===== src/rtl/tx_module.sv =====
// UART transmitter: frames a latched payload as start, 5..8 data bits (LSB first),
// optional even parity and 1..4 stop bits, each bit lasting 16 baud ticks.
module tx_module #(
    parameter int   MAX_UART_DATA_W = 8,
    parameter int   STOP_CONF_WIDTH = 2,
    parameter int   DATA_CONF_WIDTH = 2,
    parameter logic LINE_IDLE       = 1'b0
) (
    input  logic                                     clk_i,
    input  logic                                     rst_i,
    input  logic                                     baud_en_i,
    input  logic                                     tx_en_i,
    input  logic                                     tx_start_i,
    input  logic [MAX_UART_DATA_W-1:0]               tx_data_i,
    input  logic [DATA_CONF_WIDTH+STOP_CONF_WIDTH:0] tx_conf_i,
    output logic                                     tx_ready_o,
    output logic                                     busy_o,
    output logic                                     tx_done_o,
    output logic                                     uart_tx_o
);

    localparam int CONF_W = DATA_CONF_WIDTH + STOP_CONF_WIDTH + 1;
    localparam int BIT_W  = $clog2(MAX_UART_DATA_W) + 1;

    localparam logic [2:0] ST_RESET      = 3'd0;
    localparam logic [2:0] ST_IDLE       = 3'd1;
    localparam logic [2:0] ST_SEND_START = 3'd2;
    localparam logic [2:0] ST_SEND_DATA  = 3'd3;
    localparam logic [2:0] ST_SEND_PAR   = 3'd4;
    localparam logic [2:0] ST_SEND_STOP  = 3'd5;
    localparam logic [2:0] ST_DONE       = 3'd6;

    logic [2:0]                 state_q, state_d;
    logic [3:0]                 sample_cnt_q, sample_cnt_d;
    logic [BIT_W-1:0]           bit_cnt_q, bit_cnt_d;
    logic [MAX_UART_DATA_W-1:0] data_q, data_d;
    logic [CONF_W-1:0]          conf_q, conf_d;
    logic                       uart_tx_q, uart_tx_d;

    logic                       in_frame;
    logic                       tick_end;
    logic [BIT_W-1:0]           last_data_idx;
    logic [BIT_W-1:0]           last_stop_idx;
    logic [MAX_UART_DATA_W-1:0] data_mask;
    logic [MAX_UART_DATA_W-1:0] data_shift;

    assign in_frame      = (state_q == ST_SEND_START) || (state_q == ST_SEND_DATA) ||
                           (state_q == ST_SEND_PAR)   || (state_q == ST_SEND_STOP);
    assign tick_end      = baud_en_i && (sample_cnt_q == 4'hF);
    assign last_data_idx = BIT_W'(conf_q[CONF_W-1 -: DATA_CONF_WIDTH]) + BIT_W'(4);
    assign last_stop_idx = BIT_W'(conf_q[1 +: STOP_CONF_WIDTH]);

    // Bits above the configured width are cleared at accept, so parity can XOR the whole word.
    always_comb begin
        for (int i = 0; i < MAX_UART_DATA_W; i++) begin
            data_mask[i] = (i < 5 + int'(tx_conf_i[CONF_W-1 -: DATA_CONF_WIDTH]));
        end
    end

    // NOTE: every signal assigned here gets a default first, so no latch is inferred.
    always_comb begin
        state_d      = state_q;
        sample_cnt_d = sample_cnt_q;
        bit_cnt_d    = bit_cnt_q;
        data_d       = data_q;
        conf_d       = conf_q;

        if (in_frame && baud_en_i) begin
            sample_cnt_d = sample_cnt_q + 4'd1;
        end

        case (state_q)
            ST_RESET: begin
                if (tx_en_i) state_d = ST_IDLE;
            end
            ST_IDLE: begin
                if (tx_start_i) begin
                    state_d      = ST_SEND_START;
                    data_d       = tx_data_i & data_mask;
                    conf_d       = tx_conf_i;
                    sample_cnt_d = 4'd0;
                    bit_cnt_d    = '0;
                end else if (!tx_en_i) begin
                    state_d = ST_RESET;
                end
            end
            ST_SEND_START: begin
                if (tick_end) begin
                    state_d   = ST_SEND_DATA;
                    bit_cnt_d = '0;
                end
            end
            ST_SEND_DATA: begin
                if (tick_end) begin
                    if (bit_cnt_q == last_data_idx) begin
                        bit_cnt_d = '0;
                        state_d   = conf_q[0] ? ST_SEND_PAR : ST_SEND_STOP;
                    end else begin
                        bit_cnt_d = bit_cnt_q + BIT_W'(1);
                    end
                end
            end
            ST_SEND_PAR: begin
                if (tick_end) begin
                    state_d   = ST_SEND_STOP;
                    bit_cnt_d = '0;
                end
            end
            ST_SEND_STOP: begin
                if (tick_end) begin
                    if (bit_cnt_q == last_stop_idx) begin
                        state_d   = ST_DONE;
                        bit_cnt_d = '0;
                    end else begin
                        bit_cnt_d = bit_cnt_q + BIT_W'(1);
                    end
                end
            end
            ST_DONE: begin
                sample_cnt_d = 4'd0;
                state_d      = tx_en_i ? ST_IDLE : ST_RESET;
            end
            default: begin
                state_d = ST_RESET;
            end
        endcase
    end

    // Line level follows the next state so the registered output lines up with the state.
    always_comb begin
        data_shift = data_d >> bit_cnt_d;
        case (state_d)
            ST_SEND_START: uart_tx_d = ~LINE_IDLE;
            ST_SEND_DATA:  uart_tx_d = data_shift[0];
            ST_SEND_PAR:   uart_tx_d = ^data_d;
            default:       uart_tx_d = LINE_IDLE;
        endcase
    end

    // NOTE: state uses non-blocking assignments; the async reset also clears the
    // latched payload so a discarded frame leaves nothing behind.
    always_ff @(posedge clk_i or posedge rst_i) begin
        if (rst_i) begin
            state_q      <= ST_RESET;
            sample_cnt_q <= 4'd0;
            bit_cnt_q    <= '0;
            data_q       <= '0;
            conf_q       <= '0;
            uart_tx_q    <= LINE_IDLE;
        end else begin
            state_q      <= state_d;
            sample_cnt_q <= sample_cnt_d;
            bit_cnt_q    <= bit_cnt_d;
            data_q       <= data_d;
            conf_q       <= conf_d;
            uart_tx_q    <= uart_tx_d;
        end
    end

    assign tx_ready_o = (state_q == ST_IDLE);
    assign busy_o     = in_frame;
    assign tx_done_o  = (state_q == ST_DONE);
    assign uart_tx_o  = uart_tx_q;

endmodule


===== config.mk =====
export PLATFORM = ihp-sg13g2
export DESIGN_NAME = tx_module
export DESIGN_NICKNAME = d
export VERILOG_FILES = /design/src/rtl/tx_module.sv
export SDC_FILE = /design/constraint.sdc
export NUM_CORES = 1
export LEC_CHECK = 0
export ABC_CLOCK_PERIOD_IN_PS = 2200
export BUFFER_PORTS_ARGS = -buffer_cell sg13g2_buf_2
export CAP_MARGIN = 0
export CORE_ASPECT_RATIO = 1.2
export CORE_MARGIN = 20
export CORE_UTILIZATION = 63
export CTS_CLUSTER_SIZE = 5
export DETAILED_ROUTE_END_ITERATION = 8
export PLACE_DENSITY = 0.9
export SLEW_MARGIN = 25
export SYNTH_ARGS = -nofsm -noshare
export SYNTH_HDL_FRONTEND = slang
export SYNTH_SLANG_ARGS = --single-unit

===== constraint.sdc =====
create_clock -name clk_i -period 2.2 [get_ports clk_i]
set_input_delay 0.22 -clock clk_i [delete_from_list [all_inputs] [get_ports clk_i]]
set_output_delay 0.22 -clock clk_i [all_outputs]
set_load 0.005 [all_outputs]

==> metrics.md, run 1 <==
| Metric | Value |
|---|---|
| Status | `finished, final reports clean` |
| Unrepaired setup endpoints after global routing | `no` |
| Worst Setup SP | `state_q[2]$_DFF_PP0_` |
| Top_reg_cell synth | `dfrbpq_1` |
| Final Hold Viols | `0` |
| Hold_buf cts | `0` |
| Worst-path clk slew | `0.05 ns` |
| DP Area | `about 3300 sq um` |
| Clock power frac | `between 10% and 20%` |
| Ports | `22` |
| Total negative slack | `0 ns` |
| Max stage delay on crit path | `around 0.22 ns` |
| Final Max Tran Viols | `0` |
| I/O Buffers | `21` |
| Simple-Gate Fraction of Synth Area | `25.3%` |
| Hold Crit Class | `input port to register` |
| GRT Max-Usage Layer | `Metal2` |
| Max transition margin | `roughly 87%` |
| Routability cong. | `slightly below 0.5` |
| Compound-Gate Fraction of Synth Area | `15.3%` |
| WP data arrival | `about 1.8 ns` |
| Root Driver | `buf_4` |
| Cells after Synth | `200` |
| WL final | `slightly above 6 mm` |
| Max-Cap Viols | `0` |
| P_sw | `roughly 0.56 mW` |
| Vias in the first global route | `1,620` |
| CP max FO | `8` |
| Total GRT Usage | `about 7.2%` |
| Xor-xnor portion of the synthesized cell area | `7.37%` |
| Final setup fails | `0` |
| Placeable Area | `between 4000 and 5000 sq um` |
| FF-to-FF Start | `state_q[2]$_DFF_PP0_` |
| Filler cells | `220` |
| Pre-CTS setup slack | `0.517 ns` |
| H-tree depth | `2` |
| Worst EP required | `2.28 ns` |
| Largest net degree at the start of global routing | `9` |
| PostCTS Resize Cnt | `0` |
| Post-CTS Setup Repair Bufs | `0` |
| Nets | `250` |
| ANT nets after route | `0` |
| Int Pwr | `~1.3 mW` |
| Final setup margin | `between 0.4 and 0.5 ns` |
| Clock Latency Late Sink | `about 0.19 ns` |
| Sw Ratio | `a little under a third` |
| CP max stage cell | `nand2b_1` |
| VDD IR max | `5.43 mV` |
| Synth Register Bits | `25` |
| Measured slew at the worst slew-check pin | `~0.33 ns` |
| Max-fanout violation count | `0` |
| CP endpoint kind | `register` |
| Max Buffers Root-to-Sink | `2` |
| Cts bufs inserted | `5` |
| Mux contribution to synthesized area | `under 10%` |
| Die Width | `105 um` |
| Logic gate share of total power | `37.4%` |
| Final Power | `around 1.8 mW` |
| Die H | `117 um` |
| YS warnings | `1` |
| Reg2reg setup slack | `roughly 0.48 ns` |
| Initial antenna violation count | `0` |
| CTS tree | `done` |
| Dpl hpwl | `between 4 and 5 mm` |
| P per Cell Area | `approximately 540 nW/um^2` |
| Die ar. | `about 12,000 sq um` |
| Final Cell Area | `3350 sq um` |
| Largest family of logic cells by synthesized area | `simple AND/OR/NAND/NOR gates` |
| Starting DRT DRC Count | `around 130` |
| Vias | `roughly 1,600` |
| Drt via density | `roughly 7` |
| Crit path to | `uart_tx_o$_DFF_PP0_` |
| Skew final | `0.00253 ns` |
| Leak | `between 90 and 100 nW` |
| Post-Synthesis Cell Area | `between 3000 and 4000 sq um` |
| Starting Density | `between 60% and 70%` |
| First-pass GRT wire length | `just under 10 mm` |
| Reg-to-Reg End | `uart_tx_o$_DFF_PP0_` |
| Metal3 layer usage reported by global route | `between 10% and 20%` |
| Pre-antenna DRT Iters | `4` |
| Depth of the worst register-to-register path | `10` |
| Global route total overflow | `0` |
| Tapcell Cnt | `0` |
| Synth Net Count | `about 220` |
| # diodes | `0` |
| Max frequency | `580 MHz` |
| Crit-path cells | `buf_1 > nand2b_1 > nor2_2 > buf_1 > a21o_1 > o21ai_1 > a21oi_2 > nor4_2 > nor4_1 > o21ai_1` |
| Seq/Total Area, Yosys | `approximately two fifths` |
| Cell variety after synth | `35` |
| Crit path kind | `register to register` |
| Crit path time final | `around 1.7 ns` |
| WHS | `0.213 ns` |
| Share of layout cells above drive strength 1 | `between 10% and 20%` |
| DR DRC count | `0` |
| Syn avg cell area | `15.7 sq um` |
| Flop pwr share | `a little over half` |
| Wire per inst | `26.2 um` |
| Area grow syn2layout | `6.34%` |
| GR Util Metal2 | `around 19%` |
| Sinks on the clock net | `25` |
| Metal4 usage | `0.395%` |
| Fin crit share | `between 70 and 80%` |
| Rows | `19` |
| CP Launch Type | `register` |
-- per-stage QoR --
stage | utilization, % | cells
after global routing | 72.5 | 233
after detailed placement | 70.6 | 225
final | 72.5 | 233
after global placement | 70.6 | 225
after floorplan | - | 200
after CTS | 72.5 | 233
-- how the worst min path moves through the flow --
stage                          start               endpoint  slack (ns)  cells after the start
6_report                tx_conf_i[0]  conf_q[0]$_DFFE_PP0P_        0.21                      2
5_1_grt                 tx_conf_i[0]  conf_q[0]$_DFFE_PP0P_        0.20                      2
4_1_cts                 tx_conf_i[0]  conf_q[0]$_DFFE_PP0P_        0.20                      2
3_5_place_dp   conf_q[0]$_DFFE_PP0P_  conf_q[0]$_DFFE_PP0P_        0.32                      1
3_3_place_gp   conf_q[0]$_DFFE_PP0P_  conf_q[0]$_DFFE_PP0P_        0.32                      1
2_1_floorplan  conf_q[0]$_DFFE_PP0P_  conf_q[0]$_DFFE_PP0P_        0.30                      1
-- synthesized netlist by cell type, types with 3 or more instances --
master,count,area [sq um]
a21o_1,3,38.1
a21oi_1,11,99.8
a22oi_1,7,75.9
buf_4,3,43.5
buf_8,3,70.8
dfrbpq_1,25,1220
inv_1,9,49.0
mux2_1,11,200
nand2_1,12,87.1
nand2b_1,9,81.6
nand3_1,9,81.6
nand4_1,5,54.4
nor2_1,15,109
nor3_1,7,63.5
o21ai_1,23,209
or2_1,4,36.3
xnor2_1,6,87.1
xor2_1,10,145
-- power groups by stage --
stage / Combinational (mW) / Clock (mW) / Sequential, mW
2_1_floorplan: 0.581 / 0 / 0.931
3_3_place_gp: 0.647 / 0 / 0.952
3_5_place_dp: 0.671 / 0 / 0.961
4_1_cts: 0.675 / 0.195 / 0.952
5_1_grt: 0.754 / 0.210 / 0.964
6_report: 0.683 / 0.190 / 0.952
-- placed cells by master, fill, tap and decap left out, types with 2 or more instances in the layout --
master / instances
or4_1: 2
and2_1: 2
a221oi_1: 2
nor2b_2: 2
buf_2: 21
nand4_1: 5
xor2_1: 10
nand3_1: 9
a21o_1: 3
or3_1: 2
and4_1: 2
nor4_1: 2
or2_1: 4
a21oi_2: 2
nand2_1: 12
a21oi_1: 11
mux2_1: 11
nor2_1: 15
nand2b_1: 9
nor3_1: 7
buf_1: 12
buf_4: 5
dfrbpq_1: 25
and3_1: 2
inv_1: 12
xnor2_1: 6
a22oi_1: 7
o21ai_1: 23
nor2b_1: 2
nor3_2: 2
-- area by class of cell --
class                      instances  area (sq um)  area share, %
clock buffer                       5          72.6           2.17
clock inverter                     3          16.3          0.488
inverter                           9          49.0           1.46
multi-input combinational        158          1710           51.0
sequential                        25          1220           36.6
timing repair buffer              33           278           8.29
-- metal layers --
metal,share of wire [%],vias to the layer above,routed length [um]
Metal1,-,796,-
Metal2,52,745,3160
Metal3,41,93,2530
Metal4,6.9,0,421
Metal5,0,-,0
-- registers in the layout, indices dropped and copies added, names as in the netlist --
register	cells
conf_q	5
uart_tx_o	1
data_q	8
state_q	3
sample_cnt_q	4
bit_cnt_q	4
-- logic make-up (layout without fill, tap and decap cells) --
logic type             after synthesis  after routing
flip-flops                          25             25
AO/OA/AOI/OAI                       48             48
AND/OR/NAND/NOR                     83             83
XOR/XNOR                            16             16
multiplexers                        11             11
buffers and inverters               17             50
-- critical path: cells and delay by family (launching register included) --
kind	cells	cell delay (ns)
AOI/OAI and AO/OA	4	0.43
buffers and inverters	2	0.34
DFF	1	0.20
and+or+nand+nor	4	0.64
No activity file was read; power rests on OpenSTA's default activity.
==> run 2: changes to the inputs <==
--- a/config.mk
+++ b/config.mk
@@ -5,15 +5,15 @@
 export SDC_FILE = /design/constraint.sdc
 export NUM_CORES = 1
 export LEC_CHECK = 0
-export ABC_CLOCK_PERIOD_IN_PS = 2200
+export ABC_CLOCK_PERIOD_IN_PS = 1800
 export BUFFER_PORTS_ARGS = -buffer_cell sg13g2_buf_2
 export CAP_MARGIN = 0
 export CORE_ASPECT_RATIO = 1.2
 export CORE_MARGIN = 20
-export CORE_UTILIZATION = 63
+export CORE_UTILIZATION = 59
 export CTS_CLUSTER_SIZE = 5
 export DETAILED_ROUTE_END_ITERATION = 8
-export PLACE_DENSITY = 0.9
+export PLACE_DENSITY = 0.86
 export SLEW_MARGIN = 25
 export SYNTH_ARGS = -nofsm -noshare
 export SYNTH_HDL_FRONTEND = slang
==> constraint.sdc (replaced) <==
create_clock -name clk_i -period 1.8 [get_ports clk_i]
set_input_delay 0.18 -clock clk_i [delete_from_list [all_inputs] [get_ports clk_i]]
set_output_delay 0.18 -clock clk_i [all_outputs]
set_load 0.005 [all_outputs]
==> metrics.md, run 2 (synthesis gave the netlist of run 1 again) <==
| Metric | Value |
|---|---|
| Logic gate share of total power | `37.1% (was 37.4%)` |
| Max frequency | `612 MHz (was 580 MHz)` |
| Max-fanout violation count | `0 (unchanged)` |
| Max transition margin | `88.1% (was 87.0%)` |
| Status | `finished, final reports clean (unchanged)` |
| PostCTS Resize Cnt | `0 (unchanged)` |
| Starting DRT DRC Count | `130 (was 133)` |
| CP max FO | `6 (was 8)` |
| Rows | `20 (was 19)` |
| ANT nets after route | `0 (unchanged)` |
| CP max stage cell | `dfrbpq_1 (was nand2b_1)` |
| Area grow syn2layout | `7.03% (was 6.34%)` |
| First-pass GRT wire length | `9.29 mm (was 9.78 mm)` |
| Ports | `22 (unchanged)` |
| Skew final | `0.0127 ns (was 0.00253 ns)` |
| Crit-path cells | `buf_1 > nand2b_1 > nor3_2 > a22oi_1 > o21ai_1 > a21oi_2 > nor4_2 > nor4_1 > o21ai_1 (was buf_1 > nand2b_1 > nor2_2 > buf_1 > a21o_1 > o21ai_1 > a21oi_2 > nor4_2 > nor4_1 > o21ai_1)` |
| Max-Cap Viols | `0 (unchanged)` |
| Placeable Area | `5010 sq um (was 4620 sq um)` |
| Post-CTS Setup Repair Bufs | `0 (unchanged)` |
| Fin crit share | `90.7% (was 78.3%)` |
| Nets | `253 (was 250)` |
| P_sw | `0.687 mW (was 0.560 mW)` |
| Vias | `1,520 (was 1,634)` |
| Die ar. | `12,800 sq um (was 12,300 sq um)` |
| Tapcell Cnt | `0 (unchanged)` |
| Global route total overflow | `0 (unchanged)` |
| Top reg by flops | `data_q (unchanged)` |
| Measured slew at the worst slew-check pin | `0.299 ns (was 0.326 ns)` |
| Initial antenna violation count | `0 (unchanged)` |
| Crit path kind | `register to register (unchanged)` |
| Commonest non-fill, non-tap cell in the layout | `dfrbpq_1 (unchanged)` |
| Drt via density | `6.44 (was 7.01)` |
| Max reg flops | `8 (unchanged)` |
| Pre-antenna DRT Iters | `4 (unchanged)` |
| Int Pwr | `1.55 mW (was 1.26 mW)` |
| Leak | `116 nW (was 96.7 nW)` |
| Flop pwr share | `52.4% (was 52.2%)` |
| Hold_buf cts | `0 (unchanged)` |
| Vias in the first global route | `1,545 (was 1,620)` |
| Cts bufs inserted | `5 (unchanged)` |
| Final Max Tran Viols | `0 (unchanged)` |
| CP endpoint kind | `register (unchanged)` |
| VDD IR max | `4.86 mV (was 5.43 mV)` |
| WHS | `0.165 ns (was 0.213 ns)` |
| WL final | `5.81 mm (was 6.11 mm)` |
| Crit path time final | `1.63 ns (was 1.72 ns)` |
| Worst-path clk slew | `0.06 ns (was 0.05 ns)` |
| Clock power frac | `10.5% (was 10.4%)` |
| Max Buffers Root-to-Sink | `2 (unchanged)` |
| CP dominant cell by count | `o21ai_1` |
| WP data arrival | `1.70 ns (was 1.80 ns)` |
| Die Width | `107 um (was 105 um)` |
| Wire per inst | `24.6 um (was 26.2 um)` |
| Max stage delay on crit path | `0.25 ns (was 0.22 ns)` |
| H-tree depth | `2 (unchanged)` |
| Starting Density | `62.9% (was 68.2%)` |
| Commonest non-fill, non-tap cells in the layout | `dfrbpq_1 (25), o21ai_1 (23), buf_2 (21), nor2_1 (15), buf_1 (15) (was dfrbpq_1 (25), o21ai_1 (23), buf_2 (21), nor2_1 (15))` |
| Root Driver | `buf_4 (unchanged)` |
| # diodes | `0 (unchanged)` |
| Final Power | `2.24 mW (was 1.82 mW)` |
| Die H | `120 um (was 117 um)` |
| I/O Buffers | `21 (unchanged)` |
| Dpl hpwl | `4.65 mm (was 4.88 mm)` |
| Routability cong. | `0.476 (was 0.487)` |
| Sinks on the clock net | `25 (unchanged)` |
| Total GRT Usage | `6.59% (was 7.21%)` |
| Largest regs | `data_q x8, conf_q x5 (unchanged)` |
| DR DRC count | `0 (unchanged)` |
| Clock Latency Late Sink | `0.20 ns (was 0.19 ns)` |
| Sw Ratio | `30.7% (about the same)` |
| P per Cell Area | `663 nW/um^2 (was 545 nW/um^2)` |
| Hold Crit Class | `input port to register (unchanged)` |
| Largest net degree at the start of global routing | `9 (unchanged)` |
| Worst EP required | `1.87 ns (was 2.28 ns)` |
| CTS tree | `done (unchanged)` |
| CP Launch Type | `register (unchanged)` |
| Final Hold Viols | `0 (unchanged)` |
| Share of layout cells above drive strength 1 | `14.8% (was 15.0%)` |
| Final setup fails | `0 (unchanged)` |
[run 2: layer usage]
metal,routed length (um),GRT usage (%),vias up
Metal1,-,-,801
Metal2,3280,17.2,686
Metal3,2380,10.0,33
Metal4,150,0,0
Metal5,0,0,-
[run 2: critical path, delay by kind of cell, from the launching register on]
kind                   cells  cell delay, ns
buffers and inverters      1            0.15
and+or+nand+nor            4            0.55
AOI/OAI and AO/OA          4            0.56
DFF                        1            0.25
[run 2: layout make-up]
cell class | instances | area, sq um
multi-input combinational | 158 | 1710
clock inverter | 3 | 16.3
clock buffer | 5 | 72.6
timing repair buffer | 36 | 299
sequential | 25 | 1220
inverter | 9 | 49.0
fill | 269 | 1640
[run 2: worst paths after layout]
kind,startpoint,slack (ns),cells past startpoint,endpoint
min reg2reg,conf_q[1]$_DFFE_PP0P_,0.33,1,conf_q[1]$_DFFE_PP0P_
min,tx_conf_i[2],0.16,2,conf_q[2]$_DFFE_PP0P_
max in group asynchronous,rst_i,1.02,4,sample_cnt_q[2]$_DFF_PP0_
max reg2reg,state_q[2]$_DFF_PP0_,0.17,9,uart_tx_o$_DFF_PP0_
max,state_q[2]$_DFF_PP0_,0.17,9,uart_tx_o$_DFF_PP0_
min in group asynchronous,rst_i,0.32,2,data_q[2]$_DFF_PP0_
[run 2: power by group through the flow]
stage               registers (mW)  clock network [mW]  logic (mW)
floorplan                     1.14                   0       0.711
global placement              1.18                   0       0.802
detailed placement            1.18                   0       0.817
CTS                           1.17               0.237       0.822
global route                  1.19               0.261       0.909
finish                        1.17               0.234       0.830
[run 2: per-stage QoR]
step	cells	setup WS (ns)	TNS, ns	utilization (%)	cell area [sq um]
finish	236	0.167	0	67.3	3370
global route	236	-0.00733	-0.00733	67.3	3370
CTS	234	0.163	0	67.0	3360
detailed placement	226	0.191	0	65.3	3270
global placement	226	0.217	0	65.3	3270
floorplan	200	0.397	0	-	3150
